### src/rtl/nrx_lanes.sv
// Multi-lane serial NoC receiver: deserialises LANES-wide beats into DATA_W words and queues them in a DEPTH-entry FIFO.
// Optional even-parity beat per frame when NRX_PARITY_EN is defined (adds output parity_err).
`ifndef PAYLOAD_SIZE
`define PAYLOAD_SIZE 8
`endif
`ifndef ADDR_BITS
`define ADDR_BITS 8
`endif

module nrx_lanes #(
  parameter int    ID     = 0,
  parameter string DIR    = "west",
  parameter int    LANES  = 1,
  parameter int    DATA_W = `PAYLOAD_SIZE + `ADDR_BITS,
  parameter int    DEPTH  = 2
) (
  input  logic              clk,
  input  logic              reset,
  input  logic [LANES-1:0]  serial_in,
  output logic              channel_busy,
  output logic              valid,
  input  logic              item_read,
  output logic [DATA_W-1:0] parallel_out,
  output logic              overflow,
  output logic              rx_active
`ifdef NRX_PARITY_EN
  ,
  output logic              parity_err
`endif
);

  localparam int unsigned BEATS   = (DATA_W + LANES - 1) / LANES;
  localparam int unsigned SHIFT_W = BEATS * LANES;
  localparam int unsigned BCNT_W  = (BEATS > 1) ? $clog2(BEATS) : 1;
  localparam int unsigned PTR_W   = $clog2(DEPTH);
  localparam int unsigned CNT_W   = PTR_W + 1;
  localparam int unsigned BUSY_W  = CNT_W + 1;

  typedef enum logic [1:0] {S_IDLE, S_DATA, S_PARITY} state_t;

  state_t              r_state, w_state_next;
  logic [BCNT_W-1:0]   r_beat;
  logic [SHIFT_W-1:0]  w_asm;
  logic [DATA_W-1:0]   w_word;
  logic                w_last_beat;
  logic                w_done;

  logic [DATA_W-1:0]   r_mem [DEPTH];
  logic [PTR_W-1:0]    r_wr_ptr, r_rd_ptr, w_rd_next;
  logic [CNT_W-1:0]    r_count, w_count_next, w_keep;
  logic [DATA_W-1:0]   r_head, w_head_next;
  logic                r_valid, r_ovf;
  logic                w_pop, w_full, w_push, w_drop;

  assign w_last_beat = (r_state == S_DATA) && (r_beat == BCNT_W'(BEATS - 1));

  // Beat assembly: each beat enters at the top, so beat 0 ends up in the low bits.
`ifdef NRX_PARITY_EN
  logic [SHIFT_W-1:0] r_hold;
  logic               r_perr;
  logic               w_par_beat, w_par_ok;

  if (BEATS == 1) begin : g_asm
    assign w_asm = serial_in;
  end else begin : g_asm
    assign w_asm = {serial_in, r_hold[SHIFT_W-1:LANES]};
  end

  always_ff @(posedge clk or negedge reset) begin
    if (!reset) begin
      r_hold <= '0;
      r_perr <= 1'b0;
    end else begin
      if (r_state == S_DATA) r_hold <= w_asm;
      r_perr <= w_par_beat && !w_par_ok;
    end
  end

  assign w_word     = r_hold[DATA_W-1:0];
  assign w_par_beat = (r_state == S_PARITY);
  assign w_par_ok   = ((^w_word) == serial_in[0]);
  assign w_done     = w_par_beat && w_par_ok;
  assign parity_err = r_perr;
`else
  if (BEATS == 1) begin : g_asm
    assign w_asm = serial_in;
  end else begin : g_asm
    logic [SHIFT_W-LANES-1:0] r_hold;
    always_ff @(posedge clk or negedge reset) begin
      if (!reset) r_hold <= '0;
      else if (r_state == S_DATA) r_hold <= w_asm[SHIFT_W-1:LANES];
    end
    assign w_asm = {serial_in, r_hold};
  end

  assign w_word = w_asm[DATA_W-1:0];
  assign w_done = w_last_beat;
`endif

  // FSM state and beat counter
  always_ff @(posedge clk or negedge reset) begin
    if (!reset) begin
      r_state <= S_IDLE;
      r_beat  <= '0;
    end else begin
      r_state <= w_state_next;
      r_beat  <= (r_state == S_DATA && !w_last_beat) ? r_beat + BCNT_W'(1) : '0;
    end
  end

  always_comb begin
    w_state_next = r_state;
    case (r_state)
      S_IDLE: if (serial_in[0]) w_state_next = S_DATA;
`ifdef NRX_PARITY_EN
      S_DATA:   if (w_last_beat) w_state_next = S_PARITY;
      S_PARITY: w_state_next = S_IDLE;
`else
      S_DATA:   if (w_last_beat) w_state_next = S_IDLE;
`endif
      default: w_state_next = S_IDLE;
    endcase
  end

  // A completed frame is dropped only when the buffer is full and nothing leaves this cycle.
  assign w_pop        = item_read && r_valid;
  assign w_full       = (r_count == CNT_W'(DEPTH));
  assign w_push       = w_done && (!w_full || w_pop);
  assign w_drop       = w_done && w_full && !w_pop;
  assign w_count_next = r_count + CNT_W'(w_push) - CNT_W'(w_pop);
  assign w_rd_next    = r_rd_ptr + PTR_W'(w_pop);
  assign w_keep       = r_count - CNT_W'(w_pop);

  always_comb begin
    w_head_next = '0;
    if (w_keep != '0) w_head_next = r_mem[w_rd_next];
    else if (w_push)  w_head_next = w_word;
  end

  always_ff @(posedge clk or negedge reset) begin
    if (!reset) begin
      r_wr_ptr <= '0;
      r_rd_ptr <= '0;
      r_count  <= '0;
      r_head   <= '0;
      r_valid  <= 1'b0;
      r_ovf    <= 1'b0;
    end else begin
      if (w_push) r_wr_ptr <= r_wr_ptr + PTR_W'(1);
      r_rd_ptr <= w_rd_next;
      r_count  <= w_count_next;
      r_head   <= w_head_next;
      r_valid  <= (w_count_next != '0);
      if (w_drop) r_ovf <= 1'b1;
    end
  end

  always_ff @(posedge clk) begin
    if (w_push) r_mem[r_wr_ptr] <= w_word;
  end

`ifndef SYNTHESIS
  always_ff @(posedge clk) begin
    if (reset && w_drop)
      $display("nrx_lanes %0d %s: overflow, dropped word %h", ID, DIR, w_word);
  end
`endif

  assign rx_active    = (r_state != S_IDLE);
  assign channel_busy = (BUSY_W'(r_count) + BUSY_W'(rx_active)) >= BUSY_W'(DEPTH);
  assign valid        = r_valid;
  assign parallel_out = r_head;
  assign overflow     = r_ovf;

endmodule

### config.mk
export PLATFORM = asap7
export DESIGN_NAME = nrx_lanes
export DESIGN_NICKNAME = d
export VERILOG_FILES = /design/src/rtl/nrx_lanes.sv
export SDC_FILE = /design/constraint.sdc
export NUM_CORES = 1
export LEC_CHECK = 0
export BUFFER_PORTS_ARGS = -buffer_cell BUFx2_ASAP7_75t_R
export CAP_MARGIN = 20
export CORE_MARGIN = 2
export CORE_UTILIZATION = 31
export CORNER = WC
export DETAILED_ROUTE_END_ITERATION = 12
export GPL_ROUTABILITY_DRIVEN = 0
export GPL_TIMING_DRIVEN = 0
export MAX_ROUTING_LAYER = M5
export PLACE_DENSITY = 0.57
export REMOVE_ABC_BUFFERS = 1
export SETUP_SLACK_MARGIN = 15.0
export SLEW_MARGIN = 10
export SYNTH_ARGS = -nofsm -noshare
export SYNTH_HDL_FRONTEND = slang
export SYNTH_SLANG_ARGS = --single-unit
### constraint.sdc
# times in ps, capacitances in fF
create_clock -name clk -period 450 [get_ports clk]
set_input_delay 45 -clock clk [delete_from_list [all_inputs] [get_ports clk]]
set_output_delay 45 -clock clk [all_outputs]
set_load 2 [all_outputs]
* After elaboration in Yosys (flattened, before gate mapping) *
Memory sizes are Yosys's and may differ from the RTL's.
Cells that the tools add are included.

storage, ports and cells
  register bits = 43
  memories kept = 1
  word-level logic and storage cells = 46
  memory bits (writable) = 32
  bits of input ports = 4
  output and inout bits = 20

memory list
  memory  words  width  read ports  clocked after Yosys merged registers in  wr ports  line  source
  r_mem   2      16     1           0                                        1         48    logic [DATA_W-1:0] r_mem [DEPTH];

operators by class
  reduce and logical (&&, ||, !) cells = 15
  order comparisons = 1
  add/sub/neg operators = 7
  multiplexer cells = 8
  equal/unequal tests = 5

operators with widths
  kind                                                                                 number
  16-bit two-way mux                                                                   2
  1-bit logical AND                                                                    6
  2-bit nonzero test                                                                   3
  4-bit by 1-bit adder with 4-bit output, second input constant                        1
  4-bit equality test, second input constant                                           1
  2-bit two-way mux                                                                    2
  4-bit two-way mux                                                                    1
  2-bit inequality test, second input constant                                         2
  2-bit case mux with 2 select lines                                                   1
  2-bit by 1-bit subtractor with 2-bit output                                          2
  2-bit by 1-bit adder with 3-bit output                                               1
  3-bit by 2-bit greater-or-equal comparator with 1-bit output, second input constant  1
  1-bit zero test                                                                      3
  2-bit by 1-bit adder with 2-bit output                                               1
  2-bit by 1-bit equality test with 1-bit output, second input constant                1
  2-bit equality test, second input constant                                           1
  2-bit zero test                                                                      1
  1-bit two-way mux                                                                    2
  2-bit AND reduction                                                                  1
  1-bit adder                                                                          1
  1-bit adder, second input constant                                                   1
  1-bit logical OR                                                                     1

* Logic depth before layout (Yosys ltp) *
Gate-level depths: netlist (run 1).

  depth in word-level cells = 7
  gate-level depth with buffers = 7
  gate-level depth less buffers = 4

* Worst setup path after synthesis (run 1) *
OpenSTA, ideal clock, no wires.

  path kind = register -> register
  from = reg r_beat[0]
  to = reg r_head[0] (netlist: parallel_out[0])
  clock period less this slack = 395.8 ps
  cell stages (with the launch flop) = 6
  slack = 54.2 ps
  path buffers = 1
  required time = 410.8 ps
  library setup time = 39.2 ps
  arrival time = 356.6 ps
  cell sequence = DFFASRHQNx1 -> OR4x1 -> NOR2x1 -> NAND2x2 -> BUFx4f -> OAI22x1

on the way
  word-level cells in the longest chain between the ends = 5

ends and longest elaborated chain
  element                   line  source
  start: declaration        42    logic [BCNT_W-1:0] r_beat;
  start signal: assignment  107   r_beat <= (r_state == S_DATA && !w_last_beat) ? r_beat + BCNT_W'(1) : '0;
  4-bit equality test       55    assign w_last_beat = (r_state == S_DATA) && (r_beat == BCNT_W'(BEATS - 1));
  1-bit logical AND         55
  1-bit logical AND         128   assign w_push = w_done && (!w_full || w_pop);
  16-bit two-way mux        137   else if (w_push) w_head_next = w_word;
  16-bit two-way mux        136   if (w_keep != '0) w_head_next = r_mem[w_rd_next];
  net w_head_next[0]        51    logic [DATA_W-1:0] r_head, w_head_next;
  end signal: assignment    152   r_head <= w_head_next;
  end: declaration          51

The timed path passes the listed nets, and every way through them passes these cells.
A chain may end at the register's enable or synchronous reset.

* Worst setup path after layout (run 1) *
  from = reg r_beat[3]
  to = reg r_head[14] (netlist: parallel_out[14])

Same word-level chain as after synthesis.

==> results of run 1 <==
## worst min-delay path, cell delays in order
cell and delay, ps:
BUFx2 23, BUFx2 30, AO21x1 30
## sequential cells by signal, indices dropped and copies added, names as in the netlist
register      cells
r_state           1
r_wr_ptr          1
r_rd_ptr          1
valid             1
parallel_out     16
r_mem            32
r_beat            4
r_count           2
g_asm.r_hold     15
overflow          1
## repair_timing
action / CTS / global route
hold endpoints to repair: 14 / 0
gates resized for setup: 6 / 2
endpoints found under the setup margin: 55 / 20
setup buffers: 16 / 4
hold buffers: 4 / 0
gates cloned: 1 / 0
pin swaps: 3 / 0
## metrics by stage
stage / std cells / TNS (ps) / hold WS (ps) / util, %
finish: 565 / 0 / 9.513 / 36.74
global route: 565 / 0 / 4.492 / 36.74
CTS: 561 / 0 / 8.229 / 36.55
detailed placement: 524 / -5340 / 63.06 / 34.53
global placement: 509 / -7660 / 81.47 / 33.28
floorplan: 388 / -1632 / 16.75 / -
## cells in the mapped netlist, drive strengths merged (8+ instances only)
library cell / number
AND2: 46
OAI22: 15
AOI21: 44
NAND2: 8
OA21: 21
DFFASRHQN: 42
AO21: 36
INV: 27
BUF: 36
AND4: 33
AO221: 16
DFFHQN: 32
## metal layers
metal | track usage, % | wire [um] | part of all wire, % | vias to the layer above
M7 | - | 0 | 0 | -
M6 | - | 0 | 0 | 0
M5 | 0.8767 | 17 | 1.4 | 0
M4 | 1.897 | 124 | 10 | 17
M3 | 10.48 | 635 | 51 | 217
M2 | 11.14 | 460 | 37 | 2272
M1 | - | - | - | 1479
## report_power, final
part / total [uW] / internal [uW] / leakage (uW) / switching (uW)
clock: 95.6 / 45.4 / 0.0248 / 50.2
combinational: 406 / 202 / 0.453 / 204
sequential: 341 / 278 / 0.214 / 62.7
## layout by cell type, fill, tap and decap left out, types with 15 or more instances in the layout
master and count:
TIEHIx1 42, OAI22x1 15, DFFASRHQNx1 42, AO221x1 16, AND4x1 33, DFFHQNx1 32, AOI21x1 44, AND2x2 46
INVx1 23, BUFx2 47, AO21x1 35, OA21x2 21
## worst paths after layout
kind | start | end | slack [ps] | depth (start not counted)
max | r_beat[3]$_DFF_PN0_ | parallel_out[14]$_DFF_PN0_ | 25 | 7
min | serial_in | g_asm.r_hold[14]$_DFFE_PN0P_ | 10 | 3
max reg2reg | r_beat[3]$_DFF_PN0_ | parallel_out[14]$_DFF_PN0_ | 25 | 7
min reg2reg | r_mem[1][0]$_DFFE_PP_ | r_mem[1][0]$_DFFE_PP_ | 82 | 1
max in group asynchronous | reset | g_asm.r_hold[9]$_DFFE_PN0P_ | 360 | 5
min in group asynchronous | reset | parallel_out[1]$_DFF_PN0_ | 14 | 4
## kinds of logic after synthesis
logic type / count (synthesis)
AO/OA/AOI/OAI: 138
other: 1
AND/OR/NAND/NOR: 102
XOR/XNOR: 5
flip-flops: 74
buffers and inverters: 63
## final cells by class
type | count | area share [%]
Clock buffer | 16 | 2.396
Inverter | 27 | 1.926
Multi-Input combinational cell | 246 | 40.69
Sequential cell | 74 | 38.79
Tap cell | 98 | 4.390
Tie cell | 42 | 2.822
Timing Repair Buffer | 62 | 8.981
==> results_dict.tcl, run 1 <==
set metrics [dict create \
    grt_pass1_vias 3615 \
    drc 0 \
    post-route-period-util_pct 94.45 \
    slew_viol_final 0 \
    yosys.area_share.adder_pct 0 \
    grt_pass1_wl_um 1932 \
    clock_path_buffers 2 \
    p_per_area_mw_per_mm2 12940 \
    fin_crit_ps 425.0 \
    nNetsFinal 466 \
    hold_violations 0 \
    crit_required_ps 514 \
    wirelength_um 1239 \
    maxCapViolCount 0 \
    io_pins 24 \
    clock-sinks 74 \
    place_hpwl_um 776.7 \
    die_area_um2 304.4 \
    wire_per_inst_um 2.193 \
    netlist_instances 383 \
    synth-seq-area-share_pct 45.05 \
    crit_buf_inv 3 \
    port-buffer-count 23 \
    ant_nets 0 \
    multi_input_area_um2 26.49 \
    slowest_stage "DFFASRHQNx1" \
    synth_comb_area_leader "compound AO/OA/AOI/OAI gates" \
    grt_max_degree 24 \
    cts_root_buf "BUFx4" \
    grt_usage_pct 6.567 \
    yosysTopAreaCell "DFFASRHQNx1" \
    design_area_um2 65.10 \
    rsz0062_at_grt "true" \
    cp-start-kind "register" \
    fillers 852 \
    tightest_slew_ps 153.4 \
    relSlewSlack_pct 52.06 \
    ys_ff_latch 74 \
    synth_cell_type_count 30 \
    synth_area_leaders "DFFASRHQNx1, DFFHQNx1, AOI21x1, AND2x2, AND4x1" \
    cp_common_cell "BUFx6f" \
    htreeDepth 3 \
    setup_viol 0 \
    async_flop_share_pct 56.76 \
    dr.pass1.iters 4 \
    grt_overflow_total 0 \
    rows 49 \
    finalPower_uw 842.6 \
    fin_skew_ps 6.615 \
    clk_pin_slew_ps 33 \
    synth_xor_area_share_pct 1.430 \
    critical_path.top_delay_family "buffers and inverters" \
    coreArea_um2 177.2 \
    max_stage_delay_ps 104 \
    synthSimpleGateAreaFrac_pct 17.11 \
    syn_area_per_cell_um2 0.1464 \
    vias 3985 \
    cts_made_buffers 9 \
    cts_tree "done" \
    die_h_um 17.45 \
    dp_slack_ps -171.7 \
    syn_to_final_growth_pct 16.13 \
    drive_gt1_share_pct 35.55 \
    synthFlopType "DFFASRHQNx1" \
    crit_type "register to register" \
    endpoint_kind "register" \
    crit_fanout 13 \
    timing.fmax_ghz 2.353 \
    diodes 0 \
    synth_compound_area_share_pct 28.11 \
    power.leakage_uw 0.6918 \
    hold_class "input pin to register" \
    synth_top_area_share_pct 28.40 \
    first_iter_violations 88 \
    netlist_area_um2 56.06 \
    cp.arrival_ps 489 \
    synthesis.yosys.warnings 1 \
    placedInstanceArea_um2 61.18 \
    regArea_um2 25.25 \
    crit_chain "OR4x1 -> NOR2x1 -> BUFx6f -> BUFx6f -> BUFx4f -> AO32x1 -> OA21x2" \
    max-vdd-ir-drop_mv 2.633 \
    fin_ws_ps 24.96 \
    die_width_um 17.45 \
    status "finished clean" \
    initial_utilization_pct 31.64 \
    clk_latency_ps 93 \
    vias_per_cell 7.053 \
]
(Power assumes the default switching activity.)
==> inputs of run 2 (changes only) <==
- CORE_UTILIZATION: 31 -> 66
- PLACE_DENSITY: 0.57 -> 0.95
- clock period: 450 -> 550 ps (I/O delays scaled with it)
==> run 2 against run 1 <==
- via count decreased by 2.2%
- register-to-register slack gained 34 ps
- combinational power decreased by 24%
- cell area fell by 4.2%
- critical path depth decreased by 2
- final cell count fell by 8.5%
- sequential power decreased by 17%
- flip-flop and latch count did not move
- total power down 20%
- largest cell class unchanged
- highest routed layer unchanged
==> results_dict.tcl, run 2 (same netlist as run 1, synthesis figures left out) <==
set metrics [dict create \
    status "finished clean" \
    syn_to_final_growth_pct 11.24 \
    grt_pass1_wl_um 1743 \
    grt_usage_pct 9.743 \
    grt_max_degree 43 \
    wire_per_inst_um 2.137 \
    slew_viol_final 0 \
    port-buffer-count 23 \
    hold_class "input pin to register" \
    swShare_pct 38.13 \
    clock_path_buffers 2 \
    coreArea_um2 81.31 \
    die_width_um 13.22 \
    grt_overflow_total 0 \
    cts_made_buffers 9 \
    setup_viol 0 \
    initial_utilization_pct 68.94 \
    regArea_um2 25.25 \
    clk_pin_slew_ps 60 \
    largest-register "r_mem" \
    dp_slack_ps -42.40 \
    die_h_um 13.22 \
    vias 3896 \
    rows 33 \
    pwr-share-clk_pct 11.3 \
    wirelength_um 1105 \
    rsz0062_at_grt "false" \
    tightest_slew_ps 271.9 \
    fin_skew_ps 12.17 \
    hold_violations 0 \
    grt_pass1_vias 3632 \
    clock-sinks 74 \
    intPower_uw 414.1 \
    htreeDepth 3 \
    max-vdd-ir-drop_mv 3.325 \
    multi_input_area_um2 26.39 \
    maxCapViolCount 0 \
    ant_nets 0 \
    finalPower_uw 670.3 \
    instances_no_fill 517 \
    diodes 0 \
    cts_root_buf "BUFx2" \
    drive_gt1_share_pct 32.37 \
    fin_ws_ps 59.02 \
    crit_fanout 23 \
    clk_latency_ps 99 \
    io_pins 24 \
    fin_crit_ps 491.0 \
    nNetsFinal 450 \
    first_iter_violations 140 \
    endpoint_kind "register" \
    place_hpwl_um 686.3 \
    largest_reg_flops 32 \
    fillers 359 \
    post-route-period-util_pct 89.27 \
    die_area_um2 174.7 \
    p_switching_uw 255.6 \
    relSlewSlack_pct 15.03 \
    vias_per_cell 7.536 \
    cts_tree "done" \
    p_per_area_mw_per_mm2 10750 \
    crit_required_ps 612 \
    seqPwrFrac_pct 42.4 \
    cp-start-kind "register" \
    p_comb_share_pct 46.3 \
    timing.fmax_ghz 2.037 \
    power.leakage_uw 0.6503 \
    cp.arrival_ps 553 \
    layout_commonest_cell "AND2x2" \
    final_cell_mix "AND2x2, AOI21x1, BUFx2" \
    drc 0 \
    dr.pass1.iters 4 \
    crit_type "register to register" \
    dp_cells 483 \
]
-- run 2: changes by cell type in the layout (fill, tap and decap cells not counted), moves of 2 or more --
cell / previous run / this run
BUFx2: 47 / 44
BUFx4: 9 / 0
BUFx4f: 6 / 4
BUFx6f: 8 / 6
-- run 2: worst paths after layout --
check	start	end	slack, ps	cells past startpoint
max reg2reg	valid$_DFF_PN0_	parallel_out[11]$_DFF_PN0_	59	5
min	serial_in	g_asm.r_hold[14]$_DFFE_PN0P_	11	3
max	valid$_DFF_PN0_	parallel_out[11]$_DFF_PN0_	59	5
min in group asynchronous	reset	r_count[0]$_DFF_PN0_	13	4
min reg2reg	r_mem[1][9]$_DFFE_PP_	r_mem[1][9]$_DFFE_PP_	82	1
max in group asynchronous	reset	parallel_out[10]$_DFF_PN0_	450	5
-- run 2: worst max-delay path: stages (launching register included) --
cell and delay [ps]:
DFFASRHQNx1 120, INVx2 76, AO21x1 133, NAND2x2 35, BUFx3 56, OAI22x1 26
-- run 2: final cells by class --
type                       instances  area share [%]
clock buffer                      15           2.338
clock inverter                     1          0.1169
inverter                          27           2.011
multi-input combinational        246           42.32
sequential                        74           40.50
tap                               66           3.086
tie                               42           2.946
timing repair buffer              46           6.687
-- run 2: timing repair --
item / in CTS / in global routing
setup buffers: 3 / 6
cloned: 1 / 0
pin swaps: 1 / 1
setup endpoints to repair: 36 / 8
endpoints found under the hold margin: 2 / 18
hold buffers: 1 / 3
gates resized for setup: 3 / 0
-- run 2: metrics by stage --
step	instance area (um^2)	setup TNS [ps]	util, %	hold slack [ps]
floorplan	54.43	0	-	26.75
detailed placement	58.82	-691.0	72.33	82.38
CTS	60.93	0	74.93	9.626
global placement	58.03	-1363	71.36	81.29
finish	62.36	0	76.69	11.17
global route	62.36	0	76.69	3.683
-- run 2: power groups by stage --
| stage | clock [uW] | sequential [uW] | combinational (uW) |
|---|---|---|---|
| floorplan | 0 | 288 | 229 |
| global placement | 0 | 297 | 269 |
| detailed placement | 0 | 296 | 287 |
| CTS | 74.8 | 287 | 295 |
| global route | 79.9 | 289 | 325 |
| finish | 75.8 | 284 | 310 |
-- run 2: metal layers --
layer  global-route usage (%)  wire (um)  part of all wire, %  vias to the layer above
M2                      14.65        318                   29                     2124
M3                      17.39        634                   57                      297
M7                          -          0                    0                        -
M4                      1.970        129                   12                       28
M5                      1.833         23                  2.1                        0
M1                          -          -                    -                     1447
M6                          -          0                    0                        0
==> inputs of run 3 (changes only) <==
- CORE_MARGIN: 2 -> 0.75
- CTS_CLUSTER_SIZE: default -> 10
==> run 3 against run 2 <==
- the flow now finishes with violations (negative hold slack)
- final cell count decreased by 0.39%
- die area fell by 34%
- count of clock-buffer cells in the layout down 3
- worst hold slack worse by 12 ps
- combinational power barely moved
- clock skew shrank 0.65 ps
- register-to-register slack about the same
- largest cell class unchanged
==> results_dict.tcl, run 3 (same netlist as run 1, synthesis figures left out) <==
set metrics [dict create \
    relSlewSlack_pct 12.51 \
    diodes 0 \
    rows 33 \
    grt_pass1_vias 3639 \
    slew_viol_final 0 \
    die_width_um 10.72 \
    max-vdd-ir-drop_mv 3.574 \
    endpoint_kind "register" \
    cts_tree "done" \
    layout_commonest_cell "AND2x2" \
    fillers 328 \
    critical_path.top_delay_family "simple AND/OR/NAND/NOR gates" \
    fin_ws_ps 59.24 \
    finalCoreUtilization_pct 75.62 \
    wire_per_inst_um 2.004 \
    grt_pass1_wl_um 1668 \
    largest_reg_flops 32 \
    largest-register "r_mem" \
    hold_violations 5 \
    htreeDepth 3 \
    hold_class "input pin to async pin" \
    rsz0062_at_grt "false" \
    port-buffer-count 23 \
    first_iter_violations 92 \
    status "complete, but fails checks" \
    drc 0 \
    cts_made_buffers 9 \
    cts_root_buf "BUFx2" \
    clock_path_buffers 2 \
    dr.pass1.iters 4 \
    dp_slack_ps -35.30 \
    holdWs_ps -0.7708 \
    ant_nets 0 \
    clk_pin_slew_ps 60 \
    grt_usage_pct 14.99 \
    drive_gt1_share_pct 32.29 \
    fin_crit_ps 490.8 \
    post-route-period-util_pct 89.23 \
    cp.arrival_ps 561 \
    crit_buf_inv 2 \
    p_per_area_mw_per_mm2 10720 \
    place_hpwl_um 658.7 \
    crit_required_ps 620 \
    crit_chain "OR4x1 -> NOR2x1 -> BUFx4f -> BUFx6f -> NAND2x2 -> XNOR2x2" \
    maxCapViolCount 0 \
    final_cell_mix "AND2x2, AOI21x1, BUFx2, DFFASRHQNx1, TIEHIx1" \
    vias 3882 \
    coreArea_um2 81.79 \
    dp_cells 484 \
    initial_utilization_pct 68.54 \
    crit_type "register to register" \
    grt_max_degree 43 \
    fin_skew_ps 11.51 \
    power.leakage_uw 0.6393 \
    setup_viol 0 \
    wirelength_um 1032 \
    max_stage_delay_ps 133 \
    timing.fmax_ghz 2.038 \
    clock-sinks 74 \
    die_h_um 10.72 \
    tightest_slew_ps 280.0 \
    cp-start-kind "register" \
    io_pins 24 \
    instances_no_fill 515 \
    violations "negative hold slack" \
    grt_overflow_total 0 \
    clk_latency_ps 97 \
    syn_to_final_growth_pct 10.33 \
    slowest_stage "DFFASRHQNx1" \
    crit_fanout 16 \
    vias_per_cell 7.538 \
    die_area_um2 114.8 \
    nNetsFinal 448 \
]
run 3: area by class of cell:
| type | instances | area (um^2) | share of cell area [%] |
|---|---|---|---|
| inverters | 27 | 1.239 | 2.004 |
| tie cells | 42 | 1.837 | 2.970 |
| flip-flops and latches | 74 | 25.25 | 40.83 |
| repair buffers | 44 | 3.835 | 6.200 |
| clock buffers | 12 | 1.064 | 1.721 |
| multi-input cells | 246 | 26.40 | 42.69 |
| well taps | 66 | 1.925 | 3.112 |
| clock inverters | 4 | 0.2916 | 0.4715 |
run 3: report_power, final:
group | leakage, uW | internal [uW] | switching [uW]
registers | 0.214 | 227 | 58.1
clock network | 0.0198 | 25.3 | 43.7
logic | 0.406 | 154 | 154
run 3: per-stage QoR:
step | total power (uW) | TNS, ps | hold WS [ps] | instance area [um^2]
floorplan | 516.5 | 0 | 26.75 | 54.43
global placement | 564.9 | -1342 | 81.34 | 58.03
detailed placement | 582.5 | -400.0 | 82.55 | 58.96
CTS | 650.0 | 0 | 7.783 | 60.80
global route | 684.5 | 0 | 1.707 | 61.85
finish | 662.7 | 0 | -0.7708 | 61.85
run 3: timing repair:
item                                    4_1_cts  5_1_grt
endpoints found under the hold margin         2       42
setup buffers                                 2        8
cloned                                        1        0
hold buffers                                  1        1
resized for setup                             2        1
endpoints found under the setup margin       34       24
pin swaps                                     1        1
run 3: path summary, 6_finish.rpt:
check | start | to | slack, ps | cells after the start
setup reg to reg | r_beat[0]$_DFF_PN0_ | r_wr_ptr$_DFFE_PN0P_ | 59 | 6
setup / recovery | r_beat[0]$_DFF_PN0_ | r_wr_ptr$_DFFE_PN0P_ | 59 | 6
max in group asynchronous | reset | parallel_out[8]$_DFF_PN0_ | 491 | 2
hold / removal | reset | r_beat[3]$_DFF_PN0_ | -0.8 | 2
hold reg to reg | r_mem[0][5]$_DFFE_PP_ | r_mem[0][5]$_DFFE_PP_ | 82 | 1
min in group clk | serial_in | g_asm.r_hold[14]$_DFFE_PN0P_ | 8 | 3
run 3: worst register-to-register path, stage by stage (launching register included):
cell and delay, ps:
DFFASRHQNx1 133, OR4x1 77, NOR2x1 41, BUFx4f 52
BUFx6f 41, NAND2x2 55, XNOR2x2 65
run 3: routing by layer:
| layer | track usage (%) | routed length (um) |
|---|---|---|
| M4 | 3.427 | 113 |
| M3 | 25.29 | 560 |
| M7 | - | 0 |
| M6 | - | 0 |
| M2 | 24.45 | 332 |
| M5 | 2.630 | 26 |
